This design was run with modified .lib files in place of the original ASAP7 PDK's. Gate delays, capacitances and power were changed (see the excerpt below), so these are not the results of the original ASAP7. The PDK's .lef, .gds and wire RC files are unchanged.

`src/rtl/seq_mult_pkg.sv`:
```
// Shared ALU definitions for the sequential multiplier: FSM states and counter sizing.
package seq_mult_pkg;

  typedef enum logic [1:0] {
    IDLE = 2'd0,
    BUSY = 2'd1,
    DONE = 2'd2
  } state_t;

  // Counter must hold 0..w inclusive (w add/shift steps plus the final negate step).
  function automatic int unsigned cnt_width(input int unsigned w);
    return $clog2(w + 1);
  endfunction

endpackage

```
`src/rtl/seq_mult_abs.sv`:
```
// Conditional two's-complement magnitude: returns |x| when en and x is negative, else x raw.
module twos_abs #(
  parameter int unsigned W = 8
) (
  input  logic [W-1:0] x,
  input  logic         en,
  output logic [W-1:0] mag
);

  // The most-negative value maps onto itself, which reads correctly as unsigned 2^(W-1).
  assign mag = (en && x[W-1]) ? (~x + W'(1)) : x;

endmodule

```
`src/rtl/seq_mult.sv`:
```
// Sequential shift-and-add multiplier, unsigned or signed per operation, valid/ready on both sides.
module seq_mult
  import seq_mult_pkg::*;
#(
  parameter int unsigned WIDTH = 8
) (
  input  logic               clk,
  input  logic               rst,
  input  logic               in_valid,
  output logic               in_ready,
  input  logic [WIDTH-1:0]   a,
  input  logic [WIDTH-1:0]   b,
  input  logic               signed_mode,
  output logic               out_valid,
  input  logic               out_ready,
  output logic [2*WIDTH-1:0] product
);

  localparam int unsigned CW = cnt_width(WIDTH);
  localparam int unsigned PW = 2 * WIDTH;

  state_t           state;
  logic [CW-1:0]    cnt;
  logic [WIDTH-1:0] mcand;
  logic [PW:0]      sr;
  logic             neg;

  logic [WIDTH-1:0] a_mag;
  logic [WIDTH-1:0] b_mag;
  logic [WIDTH:0]   addend_c;
  logic [WIDTH:0]   sum_c;

  twos_abs #(.W(WIDTH)) u_abs_a (.x(a), .en(signed_mode), .mag(a_mag));
  twos_abs #(.W(WIDTH)) u_abs_b (.x(b), .en(signed_mode), .mag(b_mag));

  // Single adder: multiplicand into the upper WIDTH+1 bits when the multiplier LSB is set.
  always_comb begin
    addend_c = '0;
    if (sr[0]) addend_c = {1'b0, mcand};
    sum_c = sr[PW:WIDTH] + addend_c;
  end

  always_ff @(posedge clk or posedge rst) begin
    if (rst) begin
      state     <= IDLE;
      cnt       <= '0;
      mcand     <= '0;
      sr        <= '0;
      neg       <= 1'b0;
      in_ready  <= 1'b0;
      out_valid <= 1'b0;
      product   <= '0;
    end else begin
      case (state)
        IDLE: begin
          in_ready <= 1'b1;
          if (in_valid && in_ready) begin
            in_ready <= 1'b0;
            mcand    <= a_mag;
            sr       <= {{(WIDTH + 1){1'b0}}, b_mag};
            neg      <= signed_mode & (a[WIDTH-1] ^ b[WIDTH-1]);
            cnt      <= '0;
            state    <= BUSY;
          end
        end
        BUSY: begin
          // Steps 0..WIDTH-1 add/shift; the extra step applies the sign and publishes.
          if (cnt == CW'(WIDTH)) begin
            product   <= neg ? (~sr[PW-1:0] + PW'(1)) : sr[PW-1:0];
            out_valid <= 1'b1;
            state     <= DONE;
          end else begin
            sr  <= {1'b0, sum_c, sr[WIDTH-1:1]};
            cnt <= cnt + CW'(1);
          end
        end
        DONE: begin
          if (out_ready) begin
            out_valid <= 1'b0;
            in_ready  <= 1'b1;
            state     <= IDLE;
          end
        end
        default: begin
          state    <= IDLE;
          in_ready <= 1'b0;
        end
      endcase
    end
  end

endmodule

```
`config.mk`:
```
export PLATFORM = asap7
export DESIGN_NAME = seq_mult
export DESIGN_NICKNAME = d
export VERILOG_FILES = /design/src/rtl/seq_mult_pkg.sv /design/src/rtl/seq_mult_abs.sv /design/src/rtl/seq_mult.sv
export SDC_FILE = /design/constraint.sdc
export NUM_CORES = 1
export LEC_CHECK = 0
export ABC_AREA = 1
export BUFFER_PORTS_ARGS = -buffer_cell BUFx2_ASAP7_75t_R
export CAP_MARGIN = 20
export CORE_ASPECT_RATIO = 0.6
export CORE_MARGIN = 1.5
export CORE_UTILIZATION = 60
export CORNER = WC
export DETAILED_ROUTE_END_ITERATION = 8
export GPL_TIMING_DRIVEN = 0
export PLACE_DENSITY_LB_ADDON = 0.3
export SLEW_MARGIN = 0
export SYNTH_ARGS = -nofsm -noshare
export SYNTH_HDL_FRONTEND = slang
export SYNTH_SLANG_ARGS = --single-unit
export WC_NLDM_LIB_FILES = /design/modified/asap7sc7p5t_AO_RVT_SS_nldm_211120.lib /design/modified/asap7sc7p5t_INVBUF_RVT_SS_nldm_220122.lib /design/modified/asap7sc7p5t_OA_RVT_SS_nldm_211120.lib /design/modified/asap7sc7p5t_SIMPLE_RVT_SS_nldm_211120.lib /design/modified/asap7sc7p5t_SEQ_RVT_SS_nldm_220123.lib
```
`constraint.sdc`:
```
# times in ps, capacitances in fF
create_clock -name clk -period 400 [get_ports clk]
set_input_delay 60 -clock clk [delete_from_list [all_inputs] [get_ports clk]]
set_output_delay 60 -clock clk [all_outputs]
set_load 3 [all_outputs]
```
`asap7_excerpts/config.mk`:
```
# Excerpt of asap7/config.mk
# A value set with ?= is a default, which the design's own settings replace.
export DONT_USE_CELLS          = *x1p*_ASAP7* *xp*_ASAP7*
export DONT_USE_CELLS          += SDF* ICG*
export IO_PLACER_H             ?= M4
export IO_PLACER_V             ?= M5
export PLACE_DENSITY ?= 0.60
export MIN_ROUTING_LAYER       ?= M2
export MIN_CLK_ROUTING_LAYER   ?= M4
export MAX_ROUTING_LAYER       ?= M7
```
`asap7_excerpts/tech.lef`:
```
# Excerpt of asap7/lef/asap7_tech_1x_201209.lef
LAYER M1
  TYPE ROUTING ;
  DIRECTION VERTICAL ;
  PITCH 0.036 ;
  WIDTH 0.018 ;
END M1
LAYER M2
  TYPE ROUTING ;
  DIRECTION HORIZONTAL ;
  WIDTH 0.018 ;
  PITCH 0.045 0.036 ;
END M2
LAYER M3
  TYPE ROUTING ;
  DIRECTION VERTICAL ;
  PITCH 0.036 ;
  WIDTH 0.018 ;
END M3
LAYER M4
  TYPE ROUTING ;
  DIRECTION HORIZONTAL ;
  PITCH 0.048 ;
  WIDTH 0.024 ;
END M4
LAYER M5
  TYPE ROUTING ;
  DIRECTION VERTICAL ;
  PITCH 0.048 ;
  WIDTH 0.024 ;
END M5
LAYER M6
  TYPE ROUTING ;
  DIRECTION HORIZONTAL ;
  PITCH 0.064 ;
  WIDTH 0.032 ;
END M6
LAYER M7
  TYPE ROUTING ;
  DIRECTION VERTICAL ;
  PITCH 0.064 ;
  WIDTH 0.032 ;
  TYPE ROUTING ;
  DIRECTION VERTICAL ;
END M7
# Excerpt of asap7/lef/asap7sc7p5t_28_R_1x_220121a.lef
SITE asap7sc7p5t
  CLASS CORE ;
  SIZE 0.054 BY 0.270 ;
END asap7sc7p5t
```
`asap7_excerpts/setRC.tcl`:
```
# Excerpt of asap7/setRC.tcl
# kohm/um and fF/um, for estimates until the routed wires are extracted.
set_layer_rc -layer M2 -resistance 4.62311E-02 -capacitance 1.84542E-01
set_layer_rc -layer M3 -resistance 3.63251E-02 -capacitance 1.53955E-01
set_layer_rc -layer M4 -resistance 2.03083E-02 -capacitance 1.89434E-01
set_layer_rc -layer M5 -resistance 1.93005E-02 -capacitance 1.71593E-01
set_layer_rc -layer M6 -resistance 1.18619E-02 -capacitance 1.76146E-01
set_layer_rc -layer M7 -resistance 1.25311E-02 -capacitance 1.47030E-01
set_wire_rc -signal -resistance 3.23151E-02 -capacitance 1.73323E-01
set_wire_rc -clock -resistance 5.13971E-02 -capacitance 1.44549E-01
```
`asap7_excerpts/modified/cells.lib`:
```
/* modified .lib (not the original values) */
/* An excerpt, not the whole library; the values are the modified ones that the flow read. Cells:
   for some kinds of gate, the type with the most instances after synthesis. It also covers part of
   the worst setup path after layout. Some of that path's arcs have their delay table, with only the
   index points near the path's slews and loads. Of an arc's conditions, only those that set its
   delay on the path are kept. The other tables are samples, cut to their first index points. Units
   and nominal conditions, the same in each file, are given once. Other cells, attributes and tables
   are omitted. */
/* /design/modified/asap7sc7p5t_AO_RVT_SS_nldm_211120.lib (modified) */
library (asap7sc7p5t_AO_RVT_SS_nldm_211120) {
  delay_model : table_lookup;
  capacitive_load_unit (1,ff);
  leakage_power_unit : "1pW";
  time_unit : "1ps";
  voltage_unit : "1V";
  input_threshold_pct_fall : 50;
  input_threshold_pct_rise : 50;
  nom_voltage : 0.63;
  output_threshold_pct_fall : 50;
  output_threshold_pct_rise : 50;
  slew_lower_threshold_pct_fall : 10;
  slew_lower_threshold_pct_rise : 10;
  slew_upper_threshold_pct_fall : 90;
  slew_upper_threshold_pct_rise : 90;
  lu_table_template (delay_template_7x7_x1) {
    variable_1 : input_net_transition;
    variable_2 : total_output_net_capacitance;
  }
  cell (AO21x1_ASAP7_75t_R) {
    area : 0.08748;
    leakage_power () {
      value : 813.741;
    }
    pin (Y) {
      direction : output;
      function : "(A1 * A2) + (B)";
      timing () {
        related_pin : "A1";
        timing_sense : positive_unate;
        timing_type : combinational;
        cell_rise (delay_template_7x7_x1) {
          index_1 ("5, 10");
          index_2 ("0.72, 1.44");
          values ( \
            "22.568, 27.3703", \
            "23.7228, 28.528" \
          );
        }
      }
    }
    pin (A1) {
      direction : input;
      capacitance : 0.463055;
    }
    pin (A2) {
      direction : input;
      capacitance : 0.475427;
    }
    pin (B) {
      direction : input;
      capacitance : 0.476227;
    }
  }
}
/* /design/modified/asap7sc7p5t_INVBUF_RVT_SS_nldm_220122.lib (modified) */
library (asap7sc7p5t_INVBUF_RVT_SS_nldm_211120) {
  lu_table_template (delay_template_7x7_x1) {
    variable_1 : input_net_transition;
    variable_2 : total_output_net_capacitance;
  }
  cell (BUFx2_ASAP7_75t_R) {
    area : 0.0729;
    leakage_power () {
      value : 1753.89;
    }
    pin (Y) {
      direction : output;
      function : "A";
    }
    pin (A) {
      direction : input;
      capacitance : 0.501435;
    }
  }
  cell (BUFx6f_ASAP7_75t_R) {
    area : 0.1458;
    pin (Y) {
      direction : output;
      function : "A";
      timing () {
        related_pin : "A";
        timing_sense : positive_unate;
        timing_type : combinational;
        cell_rise (delay_template_7x7_x1) {
          index_1 ("20, 40, 80");
          index_2 ("11.52, 23.04");
          values ( \
            "21.541, 29.0358", \
            "25.471, 32.9605", \
            "31.1199, 38.6387" \
          );
        }
      }
    }
    pin (A) {
      direction : input;
      capacitance : 1.10805;
    }
  }
  cell (INVx1_ASAP7_75t_R) {
    area : 0.04374;
    leakage_power () {
      value : 671.8;
    }
    pin (Y) {
      direction : output;
      function : "!A";
    }
    pin (A) {
      direction : input;
      capacitance : 0.451437;
    }
  }
  cell (INVx2_ASAP7_75t_R) {
    area : 0.05832;
    pin (Y) {
      direction : output;
      function : "!A";
      timing () {
        related_pin : "A";
        timing_sense : negative_unate;
        timing_type : combinational;
        cell_rise (delay_template_7x7_x1) {
          index_1 ("10, 20, 40, 80");
          index_2 ("2.88, 5.76, 11.52");
          values ( \
            "13.1885, 20.9874, 36.5198", \
            "16.2865, 24.0817, 39.5009", \
            "21.876, 30.3782, 45.7813", \
            "29.2747, 41.2467, 58.7463" \
          );
        }
      }
    }
    pin (A) {
      direction : input;
      capacitance : 0.865301;
    }
  }
}
/* /design/modified/asap7sc7p5t_OA_RVT_SS_nldm_211120.lib (modified) */
library (asap7sc7p5t_OA_RVT_SS_nldm_211120) {
  lu_table_template (delay_template_7x7_x1) {
    variable_1 : input_net_transition;
    variable_2 : total_output_net_capacitance;
  }
  cell (OAI21x1_ASAP7_75t_R) {
    area : 0.11664;
    leakage_power () {
      value : 897.329;
    }
    pin (Y) {
      direction : output;
      function : "(!A1 * !A2) + (!B)";
      timing () {
        related_pin : "B";
        timing_sense : negative_unate;
        timing_type : combinational;
        when : "(!A1 * A2)";
        cell_fall (delay_template_7x7_x1) {
          index_1 ("20, 40, 80");
          index_2 ("0.72, 1.44, 2.88");
          values ( \
            "11.7238, 14.1276, 18.7213", \
            "15.2931, 18.4297, 23.701", \
            "20.0773, 24.4403, 31.4729" \
          );
        }
      }
    }
    pin (A1) {
      direction : input;
      capacitance : 1.17219;
    }
    pin (A2) {
      direction : input;
      capacitance : 0.996778;
    }
    pin (B) {
      direction : input;
      capacitance : 1.33102;
    }
  }
}
/* /design/modified/asap7sc7p5t_SIMPLE_RVT_SS_nldm_211120.lib (modified) */
library (asap7sc7p5t_SIMPLE_RVT_SS_nldm_211120) {
  lu_table_template (delay_template_7x7_x1) {
    variable_1 : input_net_transition;
    variable_2 : total_output_net_capacitance;
  }
  power_lut_template (power_template_7x7_x1) {
    variable_1 : input_transition_time;
    variable_2 : total_output_net_capacitance;
  }
  cell (AND2x2_ASAP7_75t_R) {
    area : 0.08748;
    leakage_power () {
      value : 1400.25;
    }
    pin (Y) {
      direction : output;
      function : "(A * B)";
    }
    pin (A) {
      direction : input;
      capacitance : 0.335622;
    }
    pin (B) {
      direction : input;
      capacitance : 0.367791;
    }
  }
  cell (AND2x4_ASAP7_75t_R) {
    area : 0.1458;
    pin (Y) {
      direction : output;
      function : "(A * B)";
      timing () {
        related_pin : "B";
        timing_sense : positive_unate;
        timing_type : combinational;
        cell_rise (delay_template_7x7_x1) {
          index_1 ("20, 40");
          index_2 ("5.76, 11.52");
          values ( \
            "25.7449, 32.624", \
            "29.9883, 36.8605" \
          );
        }
      }
    }
    pin (A) {
      direction : input;
      capacitance : 0.71461;
    }
    pin (B) {
      direction : input;
      capacitance : 0.686155;
    }
  }
  cell (NAND2x1_ASAP7_75t_R) {
    area : 0.08748;
    leakage_power () {
      value : 907.711;
    }
    pin (Y) {
      direction : output;
      function : "(!A) + (!B)";
      timing () {
        related_pin : "A";
        timing_sense : negative_unate;
        timing_type : combinational;
        cell_rise (delay_template_7x7_x1) {
          index_1 ("40, 80");
          index_2 ("0.72, 1.44");
          values ( \
            "25.9654, 31.2412", \
            "35.0584, 42.2591" \
          );
        }
      }
    }
    pin (A) {
      direction : input;
      capacitance : 1.08213;
    }
    pin (B) {
      direction : input;
      capacitance : 1.0816;
    }
  }
  cell (NOR2x1_ASAP7_75t_R) {
    area : 0.08748;
    leakage_power () {
      value : 730.366;
    }
    pin (Y) {
      direction : output;
      function : "(!A * !B)";
      internal_power () {
        related_pin : "B";
        rise_power (power_template_7x7_x1) {
          index_1 ("5, 10");
          index_2 ("0.72, 1.44, 2.88");
          values ( \
            "0.182644, 0.185302, 0.186762", \
            "0.177747, 0.180936, 0.183603" \
          );
        }
      }
    }
    pin (A) {
      direction : input;
      capacitance : 0.789772;
    }
    pin (B) {
      direction : input;
      capacitance : 0.802749;
    }
  }
  cell (NOR2x2_ASAP7_75t_R) {
    area : 0.1458;
    pin (Y) {
      direction : output;
      function : "(!A * !B)";
      timing () {
        related_pin : "B";
        timing_sense : negative_unate;
        timing_type : combinational;
        cell_fall (delay_template_7x7_x1) {
          index_1 ("20, 40, 80");
          index_2 ("2.88, 5.76");
          values ( \
            "13.7913, 18.8548", \
            "18.4533, 24.2104", \
            "25.1076, 33.0598" \
          );
        }
      }
    }
    pin (A) {
      direction : input;
      capacitance : 1.52051;
    }
    pin (B) {
      direction : input;
      capacitance : 1.61886;
    }
  }
  cell (OR3x1_ASAP7_75t_R) {
    area : 0.08748;
    leakage_power () {
      value : 648.94;
    }
    pin (Y) {
      direction : output;
      function : "(A) + (B) + (C)";
      timing () {
        related_pin : "A";
        timing_sense : positive_unate;
        timing_type : combinational;
        cell_rise (delay_template_7x7_x1) {
          index_1 ("20, 40");
          index_2 ("0.72, 1.44, 2.88");
          values ( \
            "18.1125, 21.72, 28.589", \
            "22.0965, 25.7327, 32.7283" \
          );
        }
      }
    }
    pin (A) {
      direction : input;
      capacitance : 0.598605;
    }
    pin (B) {
      direction : input;
      capacitance : 0.556884;
    }
    pin (C) {
      direction : input;
      capacitance : 0.557452;
    }
  }
  cell (TIEHIx1_ASAP7_75t_R) {
    area : 0.04374;
    leakage_power () {
      value : 0.58683;
    }
    pin (H) {
      direction : output;
      function : "1";
    }
  }
  cell (XOR2x2_ASAP7_75t_R) {
    area : 0.16038;
    leakage_power () {
      value : 2633.22;
    }
    pin (Y) {
      direction : output;
      function : "(A * !B) + (!A * B)";
      timing () {
        related_pin : "A";
        timing_sense : positive_unate;
        timing_type : combinational;
        when : "!B";
        cell_rise (delay_template_7x7_x1) {
          index_1 ("5, 10, 20");
          index_2 ("1.44, 2.88");
          values ( \
            "18.4661, 21.8792", \
            "19.2803, 22.6862", \
            "20.683, 24.0887" \
          );
        }
      }
      internal_power () {
        related_pin : "B";
        when : "!A";
        rise_power (power_template_7x7_x1) {
          index_1 ("5, 10, 20");
          index_2 ("1.44, 2.88");
          values ( \
            "0.264548, 0.272639", \
            "0.262923, 0.270689", \
            "0.260728, 0.268184" \
          );
        }
      }
    }
    pin (A) {
      direction : input;
      capacitance : 0.881145;
    }
    pin (B) {
      direction : input;
      capacitance : 0.937202;
    }
  }
}
/* /design/modified/asap7sc7p5t_SEQ_RVT_SS_nldm_220123.lib (modified) */
library (asap7sc7p5t_SEQ_RVT_SS_nldm_220123) {
  lu_table_template (delay_template_7x7) {
    variable_1 : input_net_transition;
    variable_2 : total_output_net_capacitance;
  }
  power_lut_template (passive_power_template_7x1) {
    variable_1 : input_transition_time;
  }
  cell (DFFASRHQNx1_ASAP7_75t_R) {
    area : 0.37908;
    leakage_power () {
      value : 3924.3;
    }
    pin (QN) {
      direction : output;
      function : "IQN";
      timing () {
        related_pin : "CLK";
        timing_sense : non_unate;
        timing_type : rising_edge;
        cell_fall (delay_template_7x7) {
          index_1 ("10, 20, 40");
          index_2 ("1.44, 2.88, 5.76");
          values ( \
            "89.7206, 103.635, 123.76", \
            "93.3251, 107.244, 127.378", \
            "100.091, 114.02, 134.14" \
          );
        }
      }
    }
    pin (CLK) {
      direction : input;
      capacitance : 0.438322;
      internal_power () {
        when : "(!D * !RESETN * !SETN * !QN)";
        rise_power (passive_power_template_7x1) {
          index_1 ("5, 10");
          values ( \
            "0.263212, 0.261263" \
          );
        }
      }
    }
    pin (D) {
      direction : input;
      capacitance : 0.533089;
    }
    pin (RESETN) {
      direction : input;
      capacitance : 0.711065;
    }
    pin (SETN) {
      direction : input;
      capacitance : 1.03667;
    }
    ff (IQN,IQNN) {
      clear : "!SETN";
      clocked_on : "CLK";
      next_state : "!D";
      preset : "!RESETN";
    }
  }
}
```
The following results are with the modified .lib, not the original.
* The excerpt's cells in the synthesized netlist *
cells by type
  cell              number  area (um2)
  INVx1             79      3.455
  NOR2x1            64      5.599
  DFFASRHQNx1       49      18.575
  AO21x1            34      2.974
  XOR2x2            32      5.132
  OAI21x1           30      3.499
  AND2x2            22      1.925
  NAND2x1           9       0.787
  BUFx2             5       0.364
  AND2x4            3       0.437
  OR3x1             3       0.262
  NOR2x2            2       0.292
  INVx2             2       0.117
  BUFx6f            1       0.146
  TIEHIx1           1       0.044
  other types (21)  68      8.194
  total             404     51.803

* Worst setup path after layout, arc by arc *
With extracted wires. A load is pins plus wire; the timer also models wire resistance, so a delay can differ from the table's value at that load.

start of the path
  kind = register to register
  clock arrival at the launching flip-flop = 47.9 ps

arc by arc
  cell         timing arc  edge in and out  wire delay to the input (ps)  input transition (ps)  output load (fF)  cell delay (ps)  output arrival (ps)
  DFFASRHQNx1  CLK to QN   rise to fall     0.0                           25.7                   3.49              113.3            161.2
  NAND2x1      A to Y      fall to rise     0.5                           65.9                   1.27              36.8             198.5
  OR3x1        A to Y      rise to rise     0.1                           39.3                   2.73              31.6             230.2
  AND2x4       B to Y      rise to rise     0.5                           33.9                   6.96              29.7             260.4
  NOR2x2       B to Y      rise to fall     0.4                           23.2                   4.18              16.8             277.6
  INVx2        A to Y      fall to rise     0.2                           23.8                   4.14              20.7             298.5
  BUFx6f       A to Y      rise to rise     0.4                           29.5                   14.24             23.8             322.7
  OAI21x1      B to Y      rise to fall     2.7                           26.6                   1.20              14.6             340.1
  OAI22x1      B1 to Y     fall to rise     0.1                           16.2                   0.63              14.3             354.5

at the end point
  arrival time = 354.6 ps
  required time = 421.4 ps
  setup slack = 66.8 ps

The following results are with the modified .lib, not the original.
==> flow_results.org <==
** Finish
- The post-route netlist has between 20% and 30% of its cells at a drive strength greater than 1.
- Final net count :: between 500 and 600
- Measured on the finished design, the core utilization comes to slightly above 70%.
- 0 antenna diodes ended up in the layout.
- Leaving out fill and tap cells, the most frequent cell in the layout is INVx1_ASAP7_75t_R.
- Relative to the synthesized area, the layout overhead comes to 14.9%.
- Final std cell area, no fill :: ~60 um2
- The library cells used most frequently in the layout, excluding fill and tap cells, are 78 x INVx1_ASAP7_75t_R, 64 x NOR2x1_ASAP7_75t_R, 49 x DFFASRHQNx1_ASAP7_75t_R, 49 x TIEHIx1_ASAP7_75t_R, 43 x BUFx2_ASAP7_75t_R.

** Worst setup path
- Register-to-Register Setup Slack :: about 67 ps
- By startpoint and endpoint, the worst setup path is classified as reg2reg.
- Worst EP required :: approximately 420 ps
- Critical path arrival :: between 300 and 400 ps
- Largest driver fanout on the critical path :: 10
- Reg2reg start :: cnt[0]
- Sort of element at the start of the critical path :: flip-flop
- The worst setup path is captured at a flip-flop.
- The number of cells on the worst reg-to-reg path is 8.
- The most critical setup path has its startpoint at cnt[0].

** Clock tree
- Clk slew on worst S/H paths :: between 20 and 30 ps
- Buffers inserted during clock tree synthesis total 5.
- The cell sitting at the root of the clock tree is a BUFx4_ASAP7_75t_R.
- Later-pin clock latency in the skew report :: between 40 and 50 ps
- The longest clock path from root to sink contains 2 buffers.
- In this run the post-CTS setup repair buffer count came out at 0.
- Clock tree synthesis found a total of between 40 and 50 sinks.
- CTS built an H-tree with a depth of 2.
- Clock tree from TritonCTS :: built
- In this run, post-CTS hold repair placed 0 buffers.
- CTS-repair resized insts :: 0

** Yosys
- The share of the Yosys chip area taken by registers is 35.9%.
- In the synthesized netlist, the number of instances is approximately 400.
- Async SR Flop Fraction :: between 90% and 100%
- Counting flops and latches in the post-synthesis netlist gives around 50.
- Largest cells by area after synthesis :: DFFASRHQNx1_ASAP7_75t_R 36%, NOR2x1_ASAP7_75t_R 11%, XOR2x2_ASAP7_75t_R 9.9%, OAI21x1_ASAP7_75t_R 6.8%, INVx1_ASAP7_75t_R 6.7%
- Number of library cell types mapped by synthesis :: 36
- The share of synthesized area in the top cell type comes to around 36%.
- For this run, the number of Yosys warnings is 1.
- Biggest area consumer among synthesized cells :: DFFASRHQNx1_ASAP7_75t_R
- Primary FF master, synth :: DFFASRHQNx1_ASAP7_75t_R
- The mapped netlist covers 51.8 um2.
- Mean instance size in the synthesized netlist :: 0.128 um2

** Die
- The die covers around 150 um2.
- In this run the vertical extent of the chip is between 10 and 15 um.
- Standard-cell row count :: 26
- Effective utilization at floorplan :: 61.8%
- The floorplan step defined a core boundary enclosing 83.8 um2.
- 39 I/O pins were placed.
- Measured along the x axis, the die boundary spans ~15 um.

** Power and ir drop
- Power spread over the standard cell area amounts to 16200 mW/mm2.
- In this run the static leakage power is between 400 and 500 nW.
- The analysis attributes to net switching a power of between 0.3 and 0.4 mW.
- The share of total power dissipated in combinational logic is roughly 64%.
- Net switching is about a third of the power.
- Cell internal power was estimated by the tool at 0.635 mW.
- Relative contribution of sequential cells to total power :: ~28%
- Maximum ir drop on the vdd rail :: approximately 5.0 mV
- Clock network fraction of total power :: roughly 7.8%

** Global route
- Global-route wire length before repair :: 1500 um
- Largest net degree at the start of global routing :: 26
- In the global route stage, overall resource usage came out at about 7.5%.
- Number of global-route vias before repair :: between 3k and 4k
- Total congestion overflow after global routing :: 0

** Route
- For this block, the initial DRC count from the detailed router was 40.
- Summed over all layers, the routed wires come to a little over 900 um.
- DR pass1 iterations :: 2
- Number of vias in the routed layout :: about 3.4k
- After detailed routing, the M3 layer carries 386 um of wire.
- The routed design uses roughly 100 um of M4 wire.
- Wire length on M2 :: 401 um
- After detailed routing, the average wire length per cell comes to 1.64 um.
- Using the TritonRoute via totals, the vias-per-cell ratio works out to 6.15.
- The detail route stage leaves a number of antenna-violating nets equal to 0.
- In the routed design, unresolved DRC markers number 0.

** Place
- Number of buffers added on ports :: 38
- Placed instance area :: about 60 um2
- Final weighted congestion in routability-driven placement :: just under 0.6
- Post-Place Worst Slack :: approximately 74 ps
- Post-DP HPWL :: 756 um

** Timing
- The max-slew violation total from the final report came to 0.
- Slew of the pin with the lowest slew margin :: a little over 90 ps
- The final critical path takes up between 80% and 90% of the cycle.
- Setup repair after global routing missed its margin :: no
- For this run, the top clock speed supported by timing is approximately 3000 MHz.
- The number of endpoints with negative hold slack in the final report was 0.
- Headroom to the max-slew limit came out at a little over 70%.
- Setup violations remaining at the end of the flow were counted as 0.
- After layout, the minimum clock period comes to roughly 330 ps.
- The clock arrives with roughly 3.7 ps of skew.
- PnR worst setup slack :: around 67 ps
- After routing, the total negative slack on setup checks comes to 0 ps.

** Min path
- Worst min-delay path class :: in2async

** Run status
- Outcome :: finished clean

** Run
- The tool flagged a number of max-cap violations equal to 0.
==> routing by layer <==
layer	share of wire [%]	global-route usage, %
M2	44	19.2
M7	0	0
M3	43	13.6
M4	11	2.46
M6	0	0
M5	1.3	1.15
==> cell usage after synthesis (2+ instances only) <==
library cell,n
AND3x1_ASAP7_75t_R,16
INVx1_ASAP7_75t_R,79
DFFASRHQNx1_ASAP7_75t_R,49
NOR2x2_ASAP7_75t_R,2
NOR3x1_ASAP7_75t_R,5
INVx2_ASAP7_75t_R,2
AND2x2_ASAP7_75t_R,22
AO21x1_ASAP7_75t_R,34
INVx4_ASAP7_75t_R,2
OR3x1_ASAP7_75t_R,3
AOI21x1_ASAP7_75t_R,7
XNOR2x2_ASAP7_75t_R,2
OA21x2_ASAP7_75t_R,11
AO22x1_ASAP7_75t_R,2
NOR2x1_ASAP7_75t_R,64
BUFx3_ASAP7_75t_R,4
AND2x4_ASAP7_75t_R,3
OR2x2_ASAP7_75t_R,2
NAND2x1_ASAP7_75t_R,9
OAI22x1_ASAP7_75t_R,6
OAI21x1_ASAP7_75t_R,30
BUFx2_ASAP7_75t_R,5
XOR2x2_ASAP7_75t_R,32
==> final timing paths <==
check	endpoint
setup reg to reg	sr[2]
setup / recovery	sr[2]
hold reg to reg	out_valid
hold / removal	out_valid
min in group clk	mcand[0]
max in group asynchronous	sr[15]
==> flip-flops by register name (all words and copies together) (netlist names) <==
name / count
cnt: 4
in_ready: 1
mcand: 8
neg: 1
out_valid: 1
product: 16
sr: 16
state: 2
==> through the flow <==
step,power [mW],instances,hold slack (ps)
3_5_place_dp,0.889,544,60.0
6_report,0.962,552,6.07
4_1_cts,0.962,552,5.92
2_1_floorplan,0.807,452,65.5
5_1_grt,0.991,552,5.10
3_3_place_gp,0.878,542,78.7
==> logic make-up after synthesis <==
family / after synthesis / share of synthesized area, %
XOR/XNOR: 34 / 10.5
AND/OR/NAND/NOR: 130 / 24.1
buffers and inverters: 94 / 9.40
other: 1 / 0.0844
flip-flops: 49 / 35.9
AO/OA/AOI/OAI: 96 / 20.0
==> power by group through the flow <==
stage | combinational [mW] | clock (mW) | sequential (mW)
final | 0.617 | 0.0746 | 0.270
after global routing | 0.640 | 0.0777 | 0.273
after CTS | 0.618 | 0.0745 | 0.270
after detailed placement | 0.617 | 0 | 0.273
after global placement | 0.607 | 0 | 0.272
after floorplan | 0.541 | 0 | 0.265
==> layout make-up <==
type,instances,area (um2)
tie cells,49,2.14
plain buffers,11,1.12
clock buffers,5,0.510
flip-flops and latches,49,18.6
multi-input cells,260,28.3
clock inverters,3,0.248
inverters,83,3.76
repair buffers,40,3.35
fillers,456,24.2
well taps,52,1.52
==> worst max-delay path, stage by stage, from the launching register on <==
cell and delay, ps:
DFFASRHQNx1_ASAP7_75t_R 113, NAND2x1_ASAP7_75t_R 37, OR3x1_ASAP7_75t_R 32, AND2x4_ASAP7_75t_R 30, NOR2x2_ASAP7_75t_R 17, INVx2_ASAP7_75t_R 21
BUFx6f_ASAP7_75t_R 24, OAI21x1_ASAP7_75t_R 15, OAI22x1_ASAP7_75t_R 14
(Power assumes the default switching activity.)
